File: config.mk
export PLATFORM = ihp-sg13g2
export DESIGN_NAME = rx_fifo_engine
export DESIGN_NICKNAME = d
export VERILOG_FILES = /design/src/rtl/rx_fifo_engine.sv
export SDC_FILE = /design/constraint.sdc
export NUM_CORES = 1
export LEC_CHECK = 0
export ABC_AREA = 1
export BUFFER_PORTS_ARGS = -buffer_cell sg13g2_buf_4
export CORE_ASPECT_RATIO = 0.8
export CORE_UTILIZATION = 60
export DETAILED_ROUTE_END_ITERATION = 16
export PLACE_DENSITY = 0.86
export SLEW_MARGIN = 10
export SYNTH_ARGS = -nofsm -noshare
export SYNTH_HDL_FRONTEND = slang
export SYNTH_SLANG_ARGS = --single-unit
File: constraint.sdc
create_clock -name clk -period 2.35 [get_ports clk]
set_clock_uncertainty 0.05 [all_clocks]
set_input_delay 0.235 -clock clk [delete_from_list [all_inputs] [get_ports clk]]
set_output_delay 0.235 -clock clk [all_outputs]
set_load 0.01 [all_outputs]
File: src/rtl/rx_fifo_engine.sv
// rx_fifo_engine: UART receive engine that queues each received byte and its error flags in a 2^AW-entry FIFO.
// Define RX_BREAK_DETECT_EN to compile in break detection (brk flag and the BRK_WAIT state).
module rx_fifo_engine #(
    parameter int AW          = 3,
    parameter int SYNC_STAGES = 2
) (
    input  logic        clk,
    input  logic        reset,
    input  logic        rx,
    input  logic        bit8,
    input  logic        pen,
    input  logic        ohel,
    input  logic [19:0] br,
    input  logic        read,
    output logic        rxrdy,
    output logic [7:0]  rx_out,
    output logic        perr,
    output logic        ferr,
    output logic        brk,
    output logic        ovf,
    output logic [AW:0] rx_level
);

    localparam int            DEPTH    = 1 << AW;
    localparam logic [AW-1:0] PTR_ONE  = 1;
    localparam logic [AW:0]   LVL_ONE  = 1;
    localparam logic [AW:0]   LVL_FULL = LVL_ONE << AW;

`ifdef RX_BREAK_DETECT_EN
    localparam int EW = 11;
    typedef enum logic [2:0] {S_IDLE, S_START, S_DATA, S_PARITY, S_STOP, S_BRK_WAIT} state_t;
`else
    localparam int EW = 10;
    typedef enum logic [2:0] {S_IDLE, S_START, S_DATA, S_PARITY, S_STOP} state_t;
`endif

    state_t                 state_q, state_d;
    logic [SYNC_STAGES-1:0] sync_q, sync_d;
    logic [SYNC_STAGES-1:0] fill_q, fill_d;
    logic                   rx_hi_q, rx_hi_d;
    logic [19:0]            cnt_q, cnt_d;
    logic [19:0]            br_q, br_d;
    logic                   bit8_q, bit8_d;
    logic                   pen_q, pen_d;
    logic                   ohel_q, ohel_d;
    logic [7:0]             data_q, data_d;
    logic [2:0]             bidx_q, bidx_d;
    logic                   par_q, par_d;
    logic                   pbit_q, pbit_d;
    logic [AW-1:0]          wr_ptr_q, wr_ptr_d;
    logic [AW-1:0]          rd_ptr_q, rd_ptr_d;
    logic [AW:0]            count_q, count_d;
    logic                   ovf_q, ovf_d;
    logic [EW-1:0]          mem_q [DEPTH];

    logic                   rx_s;
    logic                   line_vld;
    logic                   sample;
    logic                   push;
    logic                   pop;
    logic                   full;
    logic                   push_ok;
    logic                   frame_perr;
    logic [19:0]            br_eff;
    logic [EW-1:0]          entry;
    logic [EW-1:0]          head;

    assign rx_s       = sync_q[SYNC_STAGES-1];
    // The synchroniser resets to 1, so its output is not trusted until the pin has propagated through every stage.
    assign line_vld   = fill_q[SYNC_STAGES-1];
    assign sample     = (cnt_q == '0);
    assign br_eff     = (br < 20'd4) ? 20'd4 : br;
    assign frame_perr = pen_q & (pbit_q ^ par_q ^ ohel_q);

`ifdef RX_BREAK_DETECT_EN
    logic brk_frame;
    assign brk_frame = (data_q == 8'h00) && !(pen_q && pbit_q) && !rx_s;
    assign entry     = {brk_frame, ~rx_s, frame_perr, data_q};
`else
    assign entry     = {~rx_s, frame_perr, data_q};
`endif

    always_comb begin
        // NOTE: every _d defaults to its _q before the case, so no path leaves a variable unassigned and no latch is inferred.
        state_d = state_q;
        sync_d  = {sync_q[SYNC_STAGES-2:0], rx};
        fill_d  = {fill_q[SYNC_STAGES-2:0], 1'b1};
        rx_hi_d = line_vld & rx_s;
        cnt_d   = cnt_q;
        br_d    = br_q;
        bit8_d  = bit8_q;
        pen_d   = pen_q;
        ohel_d  = ohel_q;
        data_d  = data_q;
        bidx_d  = bidx_q;
        par_d   = par_q;
        pbit_d  = pbit_q;
        push    = 1'b0;

        if (state_q != S_IDLE && !sample) begin
            cnt_d = cnt_q - 20'd1;
        end

        case (state_q)
            S_IDLE: begin
                if (rx_hi_q && !rx_s) begin
                    br_d    = br_eff;
                    bit8_d  = bit8;
                    pen_d   = pen;
                    ohel_d  = ohel;
                    cnt_d   = {1'b0, br_eff[19:1]} - 20'd1;
                    data_d  = 8'h00;
                    bidx_d  = 3'd0;
                    par_d   = 1'b0;
                    pbit_d  = 1'b0;
                    state_d = S_START;
                end
            end
            S_START: begin
                if (sample) begin
                    cnt_d   = br_q - 20'd1;
                    state_d = rx_s ? S_IDLE : S_DATA;
                end
            end
            S_DATA: begin
                if (sample) begin
                    data_d[bidx_q] = rx_s;
                    par_d          = par_q ^ rx_s;
                    cnt_d          = br_q - 20'd1;
                    if (bidx_q == (bit8_q ? 3'd7 : 3'd6)) begin
                        state_d = pen_q ? S_PARITY : S_STOP;
                    end else begin
                        bidx_d = bidx_q + 3'd1;
                    end
                end
            end
            S_PARITY: begin
                if (sample) begin
                    pbit_d  = rx_s;
                    cnt_d   = br_q - 20'd1;
                    state_d = S_STOP;
                end
            end
            S_STOP: begin
                if (sample) begin
                    push    = 1'b1;
                    // Re-arm as if the line had been high, so a low line right after the stop sample starts a new frame.
                    rx_hi_d = 1'b1;
                    state_d = S_IDLE;
`ifdef RX_BREAK_DETECT_EN
                    if (brk_frame) begin
                        state_d = S_BRK_WAIT;
                    end
`endif
                end
            end
`ifdef RX_BREAK_DETECT_EN
            S_BRK_WAIT: begin
                if (rx_s) begin
                    state_d = S_IDLE;
                end
            end
`endif
            default: state_d = S_IDLE;
        endcase
    end

    always_comb begin
        pop      = read && (count_q != '0);
        full     = (count_q == LVL_FULL);
        push_ok  = push && (!full || pop);
        wr_ptr_d = push_ok ? wr_ptr_q + PTR_ONE : wr_ptr_q;
        rd_ptr_d = pop ? rd_ptr_q + PTR_ONE : rd_ptr_q;
        count_d  = count_q;
        if (push_ok && !pop) begin
            count_d = count_q + LVL_ONE;
        end else if (!push_ok && pop) begin
            count_d = count_q - LVL_ONE;
        end
        ovf_d = ovf_q;
        if (pop) begin
            ovf_d = 1'b0;
        end
        if (push && !push_ok) begin
            ovf_d = 1'b1;
        end
    end

    always_ff @(posedge clk or posedge reset) begin
        // NOTE: state uses non-blocking assignments so every flop samples pre-edge values whatever the evaluation order.
        if (reset) begin
            state_q  <= S_IDLE;
            sync_q   <= '1;
            fill_q   <= '0;
            rx_hi_q  <= 1'b0;
            cnt_q    <= '0;
            br_q     <= '0;
            bit8_q   <= 1'b0;
            pen_q    <= 1'b0;
            ohel_q   <= 1'b0;
            data_q   <= '0;
            bidx_q   <= '0;
            par_q    <= 1'b0;
            pbit_q   <= 1'b0;
            wr_ptr_q <= '0;
            rd_ptr_q <= '0;
            count_q  <= '0;
            ovf_q    <= 1'b0;
        end else begin
            state_q  <= state_d;
            sync_q   <= sync_d;
            fill_q   <= fill_d;
            rx_hi_q  <= rx_hi_d;
            cnt_q    <= cnt_d;
            br_q     <= br_d;
            bit8_q   <= bit8_d;
            pen_q    <= pen_d;
            ohel_q   <= ohel_d;
            data_q   <= data_d;
            bidx_q   <= bidx_d;
            par_q    <= par_d;
            pbit_q   <= pbit_d;
            wr_ptr_q <= wr_ptr_d;
            rd_ptr_q <= rd_ptr_d;
            count_q  <= count_d;
            ovf_q    <= ovf_d;
        end
    end

    // NOTE: the storage array is deliberately not reset; an entry is only observable after it has been written.
    always_ff @(posedge clk) begin
        if (push_ok) begin
            mem_q[wr_ptr_q] <= entry;
        end
    end

    assign head     = (count_q != '0) ? mem_q[rd_ptr_q] : '0;
    assign rxrdy    = (count_q != '0);
    assign rx_out   = head[7:0];
    assign perr     = head[8];
    assign ferr     = head[9];
    assign ovf      = ovf_q;
    assign rx_level = count_q;
`ifdef RX_BREAK_DETECT_EN
    assign brk      = head[10];
`else
    assign brk      = 1'b0;
`endif

endmodule

==> results of run 1 <==
## timing repair
item                                    in CTS  in global routing
setup buffers                                0                  8
hold endpoints to repair                    20                  0
endpoints found under the setup margin       0                 15
hold buffers                                20                  0
## area by class of cell
type                            count  area share [%]
Timing Repair Buffer              130            8.31
Multi-Input combinational cell    665            33.5
Sequential cell                   155            43.1
Clock inverter                      5           0.155
Tie cell                           82            3.38
Inverter                           94            2.92
Clock buffer                       49            8.55
## logic make-up (layout without fill, tap and decap cells)
group / after synthesis / after routing / synth area share (%)
AND/OR/NAND/NOR: 429 / 429 / 25.0
multiplexers: 2 / 2 / 0.253
flip-flops: 155 / 155 / 52.8
XOR/XNOR: 19 / 19 / 1.92
AO/OA/AOI/OAI: 215 / 215 / 13.9
buffers and inverters: 140 / 278 / 6.00
other: 2 / 82 / 0.101
## per-stage QoR
stage          cell area, um^2  hold slack, ns  std cells  setup WS [ns]  util, %
3_3_place_gp             15700           0.135       1098          0.370     66.8
2_1_floorplan            15000           0.134       1042          0.553        -
6_report                 17600          0.0215       1180          0.232     75.0
3_5_place_dp             15700           0.134       1098          0.270     66.8
5_1_grt                  17600         0.00457       1180       -0.00286     75.0
4_1_cts                  17500         0.00337       1172          0.242     74.7
## state kept, by name (all words and copies together), names as in the netlist
name,count
cnt_q,20
ohel_q,1
mem_q,80
rd_ptr_q,3
pen_q,1
ovf,1
sync_q,2
rx_hi_q,1
bidx_q,3
wr_ptr_q,3
fill_q,2
pbit_q,1
par_q,1
state_q,3
br_q,20
rx_level,4
bit8_q,1
data_q,8
## worst max path at each step
stage	endpoint	depth (start not counted)	start	slack, ns
2_1_floorplan	bidx_q[0]$_DFFE_PP0P_	1	reset	0.55
3_3_place_gp	cnt_q[19]$_DFF_PP0_	11	br_q[0]$_DFFE_PP0P_	0.37
3_5_place_dp	cnt_q[19]$_DFF_PP0_	11	br_q[0]$_DFFE_PP0P_	0.27
4_1_cts	mem_q[5][9]$_DFFE_PP_	11	cnt_q[4]$_DFF_PP0_	0.24
5_1_grt	mem_q[4][7]$_DFFE_PP_	10	cnt_q[4]$_DFF_PP0_	-0.003
6_report	mem_q[6][2]$_DFFE_PP_	10	cnt_q[4]$_DFF_PP0_	0.23
## power groups by stage
| stage | logic [mW] | clock network (mW) | registers (mW) |
|---|---|---|---|
| final | 2.04 | 2.90 | 4.52 |
| after detailed placement | 1.95 | 0 | 4.53 |
| after floorplan | 1.34 | 0 | 4.46 |
| after global placement | 1.91 | 0 | 4.52 |
| after CTS | 2.01 | 2.91 | 4.51 |
| after global routing | 2.28 | 3.04 | 4.56 |
## tightest hold or removal path, stage by stage
cell,delay [ns]
sg13g2_buf_4,0.07
sg13g2_inv_1,0.04
sg13g2_a21oi_1,0.06
## Yosys cell counts
library cell / count / area (um^2)
sg13g2_a21o_1: 4 / 50.8
sg13g2_a21oi_1: 32 / 290
sg13g2_a221oi_1: 1 / 14.5
sg13g2_a22oi_1: 17 / 184
sg13g2_and2_1: 4 / 36.3
sg13g2_and3_1: 11 / 140
sg13g2_buf_1: 44 / 319
sg13g2_buf_4: 2 / 29.0
sg13g2_dfrbpq_1: 155 / 7590
sg13g2_inv_1: 93 / 506
sg13g2_inv_2: 1 / 7.26
sg13g2_mux2_1: 2 / 36.3
sg13g2_nand2_1: 169 / 1230
sg13g2_nand2_2: 4 / 43.5
sg13g2_nand2b_1: 48 / 435
sg13g2_nand3_1: 72 / 653
sg13g2_nand3b_1: 5 / 63.5
sg13g2_nand4_1: 7 / 76.2
sg13g2_nor2_1: 70 / 508
sg13g2_nor2_2: 5 / 54.4
sg13g2_nor2b_1: 11 / 99.8
sg13g2_nor3_1: 14 / 127
sg13g2_nor3_2: 3 / 49.0
sg13g2_nor4_1: 5 / 54.4
sg13g2_nor4_2: 1 / 21.8
sg13g2_o21ai_1: 161 / 1460
sg13g2_tiehi: 1 / 7.26
sg13g2_tielo: 1 / 7.26
sg13g2_xnor2_1: 15 / 218
sg13g2_xor2_1: 4 / 58.1
## layer usage
| layer | vias up | wire length [um] | GRT usage [%] |
|---|---|---|---|
| Metal5 | - | 0 | 0 |
| Metal4 | 0 | 1360 | 0.454 |
| Metal3 | 230 | 12400 | 17.0 |
| Metal2 | 3192 | 14300 | 25.8 |
| Metal1 | 3646 | - | - |
==> impl_metrics.tcl, run 1 <==
set metrics [dict create \
    die_width_um 208 \
    final_cell_mix "sg13g2_nand2_1 (169), sg13g2_o21ai_1 (161), sg13g2_dfrbpq_1 (155)" \
    wl_mm 28.0 \
    antenna_found_initial 0 \
    detailed_place_hpwl_mm 19.6 \
    failed_checks "max-fanout violations" \
    crit_path_category "reg2reg" \
    remaining_drc_errors 0 \
    final-seq-area_mm2 0.00759 \
    synth.avg_cell_area_um2 14.9 \
    clk_pin_slew_worst_paths_ns 0.02 \
    design_power_total_mw 9.46 \
    setup-violations-final 0 \
    initial_utilization_pct 61.3 \
    setup.worst_path.end_class "flop" \
    port_bufs 42 \
    internal_power_component_mw 7.07 \
    cp_data_required_time_ns 2.52 \
    max_cap_violations 0 \
    ir_worst_vdd_uv 5900 \
    die_area_mm2 0.0361 \
    cp_slowest_cell "sg13g2_nand3_1" \
    status "finished with violations" \
    drtIter0Drc 477 \
    grt_overflow 0 \
    ctsRootBufferMaster "sg13g2_buf_8" \
    nWellTaps 0 \
    rr_worst_depth 10 \
    drtAntennaViolNets 0 \
    max-slew-margin-rel_pct 77.8 \
    worst_pin_slew_ns 0.556 \
    pwr-share-seq_pct 47.8 \
    cpLargestDelayFamily "simple AND/OR/NAND/NOR gates" \
    detail_route.vias_per_cell 5.99 \
    grt_pass1_wl_mm 45.4 \
    grt_start_max_net_pins 17 \
    crit-reg2reg-launch "cnt_q[4]$_DFF_PP0_" \
    setup-tns-final_ns 0 \
    p_leak_nw 496 \
    mappedNetlistArea_mm2 0.0144 \
    syn-instance-count 962 \
    critical-path-top-cell-by-count "sg13g2_nand2_2" \
    clock_sinks 155 \
    synth-warning-count 1 \
    power.combinational.fraction_pct 21.5 \
    die-height_um 173 \
    setup.worst_path.start_class "flop" \
    worst_hold_path.endpoint "br_q[10]$_DFFE_PP0P_" \
    critical_path.cell_chain "nor4_1 -> nand2_1 -> nor4_2 -> nand2_2 -> nor2_2 -> nand2_2 -> nor2_1 -> nand3_1 -> buf_1 -> o21ai_1" \
    ctsHtreeMaxLevel 5 \
    critPathArrivalTime_ns 2.29 \
    grtUsageTotal_pct 10.6 \
    cts_tree "built" \
    fmax_mhz 472 \
    layout.cells.most_common "sg13g2_nand2_1" \
    worstSkewPairLatency_ns 0.37 \
    post_cts_resize_count 0 \
    number_of_register_bits_inferred_by_synthesis 155 \
    critical_path.reg2reg.endpoint "mem_q[6][2]$_DFFE_PP_" \
    timing.critical_path.slowest_cell_delay_ns 0.31 \
    area_growth_syn_to_layout_pct 22.4 \
    routed_wire_length_per_instance_um 23.7 \
    power-per-cell-area_mw_per_mm2 537 \
    post-route-min-period_ns 2.12 \
    numCtsBuffers 49 \
    synth.lib_cells_used.distinct 30 \
    clock_tree.buffer_depth 3 \
    critical_path_buf_inv_count 1 \
    placeableCoreArea_mm2 0.0234 \
    proportion_of_power_drawn_by_the_clock_network_pct 30.7 \
    synth_seq_area_share_pct 52.8 \
    slew_viol_final 0 \
    number_of_max_fanout_violations_in_the_final_report 1 \
    antennaDiodeCount 0 \
    grt_pass1_vias 6953 \
    p_sw_mw 2.39 \
    row_count 36 \
    switching_share_pct 25.2 \
    final_net_count 1204 \
    fin_crit_sh_pct 90.1 \
    min_path_type "in2reg" \
    path_max_fanout 8 \
    ioPinCount 44 \
    post_route_cells_drive_above_1_share_pct 9.41 \
    number_of_cells_traversed_by_the_worst_hold_path 3 \
    worst_hold_startpoint "br[10]" \
    timing.reg2reg.setup_slack_ns 0.23 \
    area_of_the_multi_input_gates_mm2 0.00590 \
    routabilityCongestion 0.479 \
    drtPass1Iterations 4 \
    nFillCells 977 \
    hold_fails_final_rpt 0 \
    vias 7068 \
]
(Power assumes the default switching activity.)
==> run 2: changes to the inputs <==
Settings changed: CORE_UTILIZATION 60 to 61, HOLD_SLACK_MARGIN set to 0.05, PLACE_DENSITY 0.86 to 0.88.
==> run 2 against run 1 <==
- the flow still finishes with violations (max-fanout violations)
- first-iteration DRC count increased by 6.7%
- utilization increased by 3.2 points
- total power increased by 0.59%
- clock power about the same
- critical path type is now in2reg
- largest cell class unchanged
- largest power group unchanged
==> impl_metrics.tcl, run 2 (synthesis results as in run 1) <==
set metrics [dict create \
    status "finished with violations" \
    failed_checks "max-fanout violations" \
    post-place-ws_ns 0.213 \
    routabilityCongestion 0.479 \
    die_width_um 207 \
    critPathArrivalTime_ns 2.40 \
    slew_viol_final 0 \
    antennaDiodeCount 0 \
    ir_worst_vdd_uv 12700 \
    grtUsageTotal_pct 11.3 \
    worstSkewPairLatency_ns 0.37 \
    worst_pin_slew_ns 0.564 \
    drtIter0Drc 509 \
    number_of_max_fanout_violations_in_the_final_report 1 \
    p_leak_nw 450 \
    die-height_um 172 \
    hold_fails_final_rpt 0 \
    final_net_count 1214 \
    vias 7446 \
    post-route-worst-setup-slack_ns 0.131 \
    post_route_cells_drive_above_1_share_pct 9.66 \
    rsz_0062_raised_after_global_routing "no" \
    remaining_drc_errors 0 \
    grt_pass1_wl_mm 46.7 \
    grt_pass1_vias 7284 \
    layout.cells.most_common "sg13g2_nand2_1" \
    critical_path.cell_chain "dlygate4sd3_1 -> buf_4 -> nor2_1 -> inv_1 -> nor4_1 -> nand2_1 -> nand2_1 -> nor2_1 -> nand2_2 -> nor3_1 -> nand2_1 -> inv_1 -> nand3_1 -> o21ai_1 -> a21oi_1 -> o21ai_1" \
    setup.worst_path.end_class "flop" \
    drtPass1Iterations 5 \
    setup-tns-final_ns 0 \
    die_area_mm2 0.0356 \
    path_max_fanout 6 \
    cp_slowest_cell "sg13g2_dlygate4sd3_1" \
    setup-violations-final 0 \
    ioPinCount 44 \
    routed_wire_length_per_instance_um 24.9 \
    max_cap_violations 0 \
    max-slew-margin-rel_pct 77.5 \
    power-per-cell-area_mw_per_mm2 537 \
    timing.critical_path.slowest_cell_delay_ns 0.35 \
    detailed_place_hpwl_mm 20.1 \
    ctsRootBufferMaster "sg13g2_buf_8" \
    ctsHtreeMaxLevel 5 \
    cp_data_required_time_ns 2.53 \
    crit_path_category "in2reg" \
    row_count 35 \
    grt_start_max_net_pins 17 \
    clk_pin_slew_worst_paths_ns 0.02 \
    setup.worst_path.start_class "input pin" \
    final_cell_mix "sg13g2_nand2_1 (169), sg13g2_o21ai_1 (161), sg13g2_dfrbpq_1 (155)" \
    largest_registers "mem_q: 80 flops, br_q: 20 flops, cnt_q: 20 flops" \
    post-route-min-period_ns 2.22 \
    fin_crit_sh_pct 94.4 \
    area_growth_syn_to_layout_pct 23.1 \
    clock_sinks 155 \
    wl_mm 29.6 \
    min_path_type "in2reg" \
    grt_overflow 0 \
    detail_route.vias_per_cell 6.26 \
    numCtsBuffers 49 \
    largest_register_ff_count 80 \
    fmax_mhz 451 \
    placeableCoreArea_mm2 0.0226 \
    registers.top_by_ff_count "mem_q" \
    post_cts_resize_count 0 \
    antenna_found_initial 0 \
    clock_tree.buffer_depth 3 \
    initial_utilization_pct 63.6 \
    critical-path-top-cell-by-count "sg13g2_nand2_1" \
    cts_tree "built" \
    port_bufs 42 \
    drtAntennaViolNets 0 \
    nWellTaps 0 \
]
## run 2: path summary, 6_finish.rpt
path                                      from                    end  slack [ns]  depth (start not counted)
max                                      br[5]    cnt_q[15]$_DFF_PP0_        0.13                         16
max in group asynchronous                reset    cnt_q[17]$_DFF_PP0_        1.43                          5
min in group asynchronous                reset    br_q[8]$_DFFE_PP0P_        0.17                          2
min reg2reg                sync_q[0]$_DFF_PP1_    sync_q[1]$_DFF_PP1_        0.14                          0
max reg2reg                cnt_q[12]$_DFF_PP0_  mem_q[3][3]$_DFFE_PP_        0.17                         10
min                                      br[1]    br_q[1]$_DFFE_PP0P_        0.14                          4
## run 2: per-layer routing
metal   part of all wire (%)  track usage, %  wire (um)
Metal5                 0.057               0         17
Metal4                   7.3           0.510       2170
Metal2                    50            28.3      14700
Metal3                    43            17.6      12700
## run 2: report_power, final
part / switching [mW] / internal, mW / total, mW
clock: 0.891 / 2.02 / 2.91
sequential: 0.254 / 4.26 / 4.51
combinational: 1.30 / 0.788 / 2.09
total: 2.44 / 7.07 / 9.51
## run 2: critical path: cells and delay by family
kind | cells | cell delay (ns)
AOI/OAI and AO/OA | 3 | 0.24
buffers and inverters | 4 | 0.67
and+or+nand+nor | 9 | 1.24
## run 2: repair_timing
item	CTS	global route
hold buffers	22	0
endpoints found under the setup margin	0	15
endpoints found under the hold margin	23	0
setup buffers	0	14
## run 2: final cells by class
cell class	count	area, um^2
Clock inverter	5	27.2
Timing Repair Buffer	140	1560
Fill cell	842	4910
Inverter	94	513
Tie cell	82	595
Clock buffer	49	1500
Multi-Input combinational cell	665	5900
Sequential cell	155	7590
## run 2: through the flow
stage	area (um^2)	hold slack [ns]	std cells	util, %	total power, mW
final	17700	0.136	1190	78.3	9.51
after global placement	15700	0.135	1100	69.3	6.40
after CTS	17600	0.105	1176	77.7	9.46
after floorplan	15000	0.134	1042	-	5.80
after global routing	17700	0.138	1190	78.3	9.92
after detailed placement	15700	0.134	1100	69.3	6.50
==> run 3: changes to the inputs <==
Settings changed: ABC_AREA 1 to not set, CTS_CLUSTER_SIZE set to 8, PLACE_DENSITY 0.88 to 0.87.
==> run 3 against run 2 <==
- final area grew 0.74%
- the run still ends with max-fanout violations unresolved
- non-clock buffer count is 4 lower
- sequential power decreased by 4.9%
- flip-flop and latch count is the same
==> impl_metrics.tcl, run 3 <==
set metrics [dict create \
    status "finished with violations" \
    failed_checks "max-fanout violations" \
    hold_ws_ns 0.141 \
    antennaDiodeCount 0 \
    ctsHtreeMaxLevel 5 \
    proportion_of_power_drawn_by_the_clock_network_pct 34.5 \
    syn-instance-count 770 \
    routed_wire_length_per_instance_um 29.4 \
    layout.cells.most_common "sg13g2_dfrbpq_1" \
    remaining_drc_errors 0 \
    cp_slowest_cell "sg13g2_nor4_2" \
    vias 6475 \
    number_of_register_bits_inferred_by_synthesis 155 \
    detailed_place_hpwl_mm 19.1 \
    slew_viol_final 0 \
    post-synth-top-area-fraction_pct 51.2 \
    number_of_cells_traversed_by_the_worst_hold_path 0 \
    worst_pin_slew_ns 0.446 \
    nWellTaps 0 \
    routabilityCongestion 0.472 \
    post_dp_cell_area_mm2 0.0159 \
    cp_data_required_time_ns 2.55 \
    critPathArrivalTime_ns 2.34 \
    post_route_cells_drive_above_1_share_pct 10.3 \
    row_count 36 \
    holdBufCountCts 25 \
    nFillCells 875 \
    synth.avg_cell_area_um2 19.2 \
    hold_fails_final_rpt 0 \
    post-route-worst-setup-slack_ns 0.204 \
    setup.worst_path.end_class "flop" \
    antenna_found_initial 0 \
    synthTopCellsByCount "sg13g2_dfrbpq_1 (155), sg13g2_mux2_1 (93), sg13g2_o21ai_1 (77)" \
    area_growth_syn_to_layout_pct 20.3 \
    grt.metal4_usage_pct 0.609 \
    final_util_pct 75.4 \
    clock_tree.buffer_depth 3 \
    p_leak_nw 514 \
    final_cell_area_excluding_filler_cells_mm2 0.0178 \
    fin_crit_sh_pct 91.3 \
    die_width_um 209 \
    grtUsageTotal_pct 10.6 \
    synth_seq_area_share_pct 51.2 \
    number_of_max_fanout_violations_in_the_final_report 1 \
    final_cell_mix "sg13g2_dfrbpq_1 (155), sg13g2_mux2_1 (93), sg13g2_tiehi (81)" \
    design_power_total_mw 8.55 \
    synth.lib_cells_used.distinct 35 \
    min_path_type "reg2reg" \
    largest_register_ff_count 80 \
    critical_path.cell_chain "nor4_1 -> nand4_1 -> nor2_2 -> nand3_1 -> nor4_2 -> buf_1 -> mux2_1" \
    numCtsBuffers 49 \
    post-place-ws_ns 0.311 \
    setup-tns-final_ns 0 \
    post-route-min-period_ns 2.15 \
    max-slew-margin-rel_pct 82.2 \
    rr_worst_depth 7 \
    power-per-cell-area_mw_per_mm2 480 \
    final_cell_count_no_fill 969 \
    rsz_0062_raised_after_global_routing "no" \
    fmax_mhz 466 \
    port_bufs 42 \
    initial_utilization_pct 62.7 \
    globalRoutemetal2Util_pct 26.5 \
    switching_share_pct 20.1 \
    die-height_um 174 \
    post-cts-setup-buffer-count 0 \
    cts_tree "built" \
    dp_cells 890 \
    largest_registers "mem_q: 80 flops, br_q: 20 flops, cnt_q: 20 flops" \
    p_sw_mw 1.72 \
    ys.flop_type "sg13g2_dfrbpq_1" \
    largest_cells_by_area_after_synthesis "sg13g2_dfrbpq_1 (51%), sg13g2_mux2_1 (11%), sg13g2_mux4_1 (5.1%)" \
    timing.critical_path.slowest_cell_delay_ns 0.41 \
    ir_worst_vdd_uv 8510 \
    ioPinCount 44 \
    grt_pass1_wl_mm 45.2 \
    global_route.peak_usage_layer "Metal2" \
    clock_sinks 155 \
    synth-warning-count 1 \
    wl_mm 28.5 \
    pwr-share-seq_pct 50.2 \
    final_net_count 993 \
    grt_overflow 0 \
    drtAntennaViolNets 0 \
    registers.top_by_ff_count "mem_q" \
    power.combinational.fraction_pct 15.3 \
    synth_most_common_cell "sg13g2_dfrbpq_1" \
    worstSkewPairLatency_ns 0.37 \
    path_max_fanout 8 \
    detail_route.vias_per_cell 6.68 \
    max_cap_violations 0 \
    crit_path_category "reg2reg" \
    mappedNetlistArea_mm2 0.0148 \
    setup-violations-final 0 \
    internal_power_component_mw 6.83 \
    synth_largest_area_cell "sg13g2_dfrbpq_1" \
    placeableCoreArea_mm2 0.0236 \
    drtPass1Iterations 5 \
    setup.worst_path.start_class "flop" \
    die_area_mm2 0.0365 \
    ctsRootBufferMaster "sg13g2_buf_8" \
    clk_pin_slew_worst_paths_ns 0.03 \
    drtIter0Drc 407 \
    use_metal3_pct 16.4 \
    grt_start_max_net_pins 17 \
    grt_pass1_vias 6528 \
    post_cts_resize_count 0 \
]
==> run 3: worst paths after layout <==
path | start | end | slack (ns)
max | cnt_q[6]$_DFF_PP0_ | mem_q[0][8]$_DFFE_PP_ | 0.20
min | sync_q[0]$_DFF_PP1_ | sync_q[1]$_DFF_PP1_ | 0.14
max reg2reg | cnt_q[6]$_DFF_PP0_ | mem_q[0][8]$_DFFE_PP_ | 0.20
min reg2reg | sync_q[0]$_DFF_PP1_ | sync_q[1]$_DFF_PP1_ | 0.14
max in group asynchronous | reset | rd_ptr_q[1]$_DFFE_PP0P_ | 1.56
min in group asynchronous | reset | pen_q$_DFFE_PP0P_ | 0.19
==> run 3: final cells by class <==
cell class	instances	area [um^2]	share of cell area (%)
clock inverters	5	27.2	0.153
multi-input cells	514	6430	36.1
clock buffers	49	1500	8.44
tie cells	82	595	3.34
flip-flops and latches	155	7590	42.6
repair buffers	136	1520	8.53
inverters	28	152	0.855
==> run 3: cells by family after synthesis <==
group | after synthesis | synth area share, %
AND/OR/NAND/NOR | 221 | 14.0
flip-flops | 155 | 51.2
AO/OA/AOI/OAI | 140 | 8.96
multiplexers | 113 | 16.5
buffers and inverters | 99 | 5.26
XOR/XNOR | 40 | 3.92
other | 2 | 0.0979
==> run 3: critical path, delay by kind of cell (launching register included) <==
kind                   cells  cell delay [ns]
flip-flops                 1             0.20
buffers and inverters      1             0.23
AND/OR/NAND/NOR            5             1.35
multiplexers               1             0.19
==> run 3: per-layer routing <==
metal | share of wire [%] | wire length [um]
Metal2 | 51 | 14500
Metal3 | 44 | 12600
Metal4 | 4.6 | 1310
Metal5 | 0.088 | 25
==> run 3: power groups by stage <==
stage	Sequential, mW	Combinational [mW]	Clock, mW
final	4.29	1.30	2.95
after global routing	4.32	1.40	3.08
after CTS	4.29	1.29	2.96
after detailed placement	4.31	1.24	0
after global placement	4.29	1.23	0
after floorplan	4.21	1.08	0
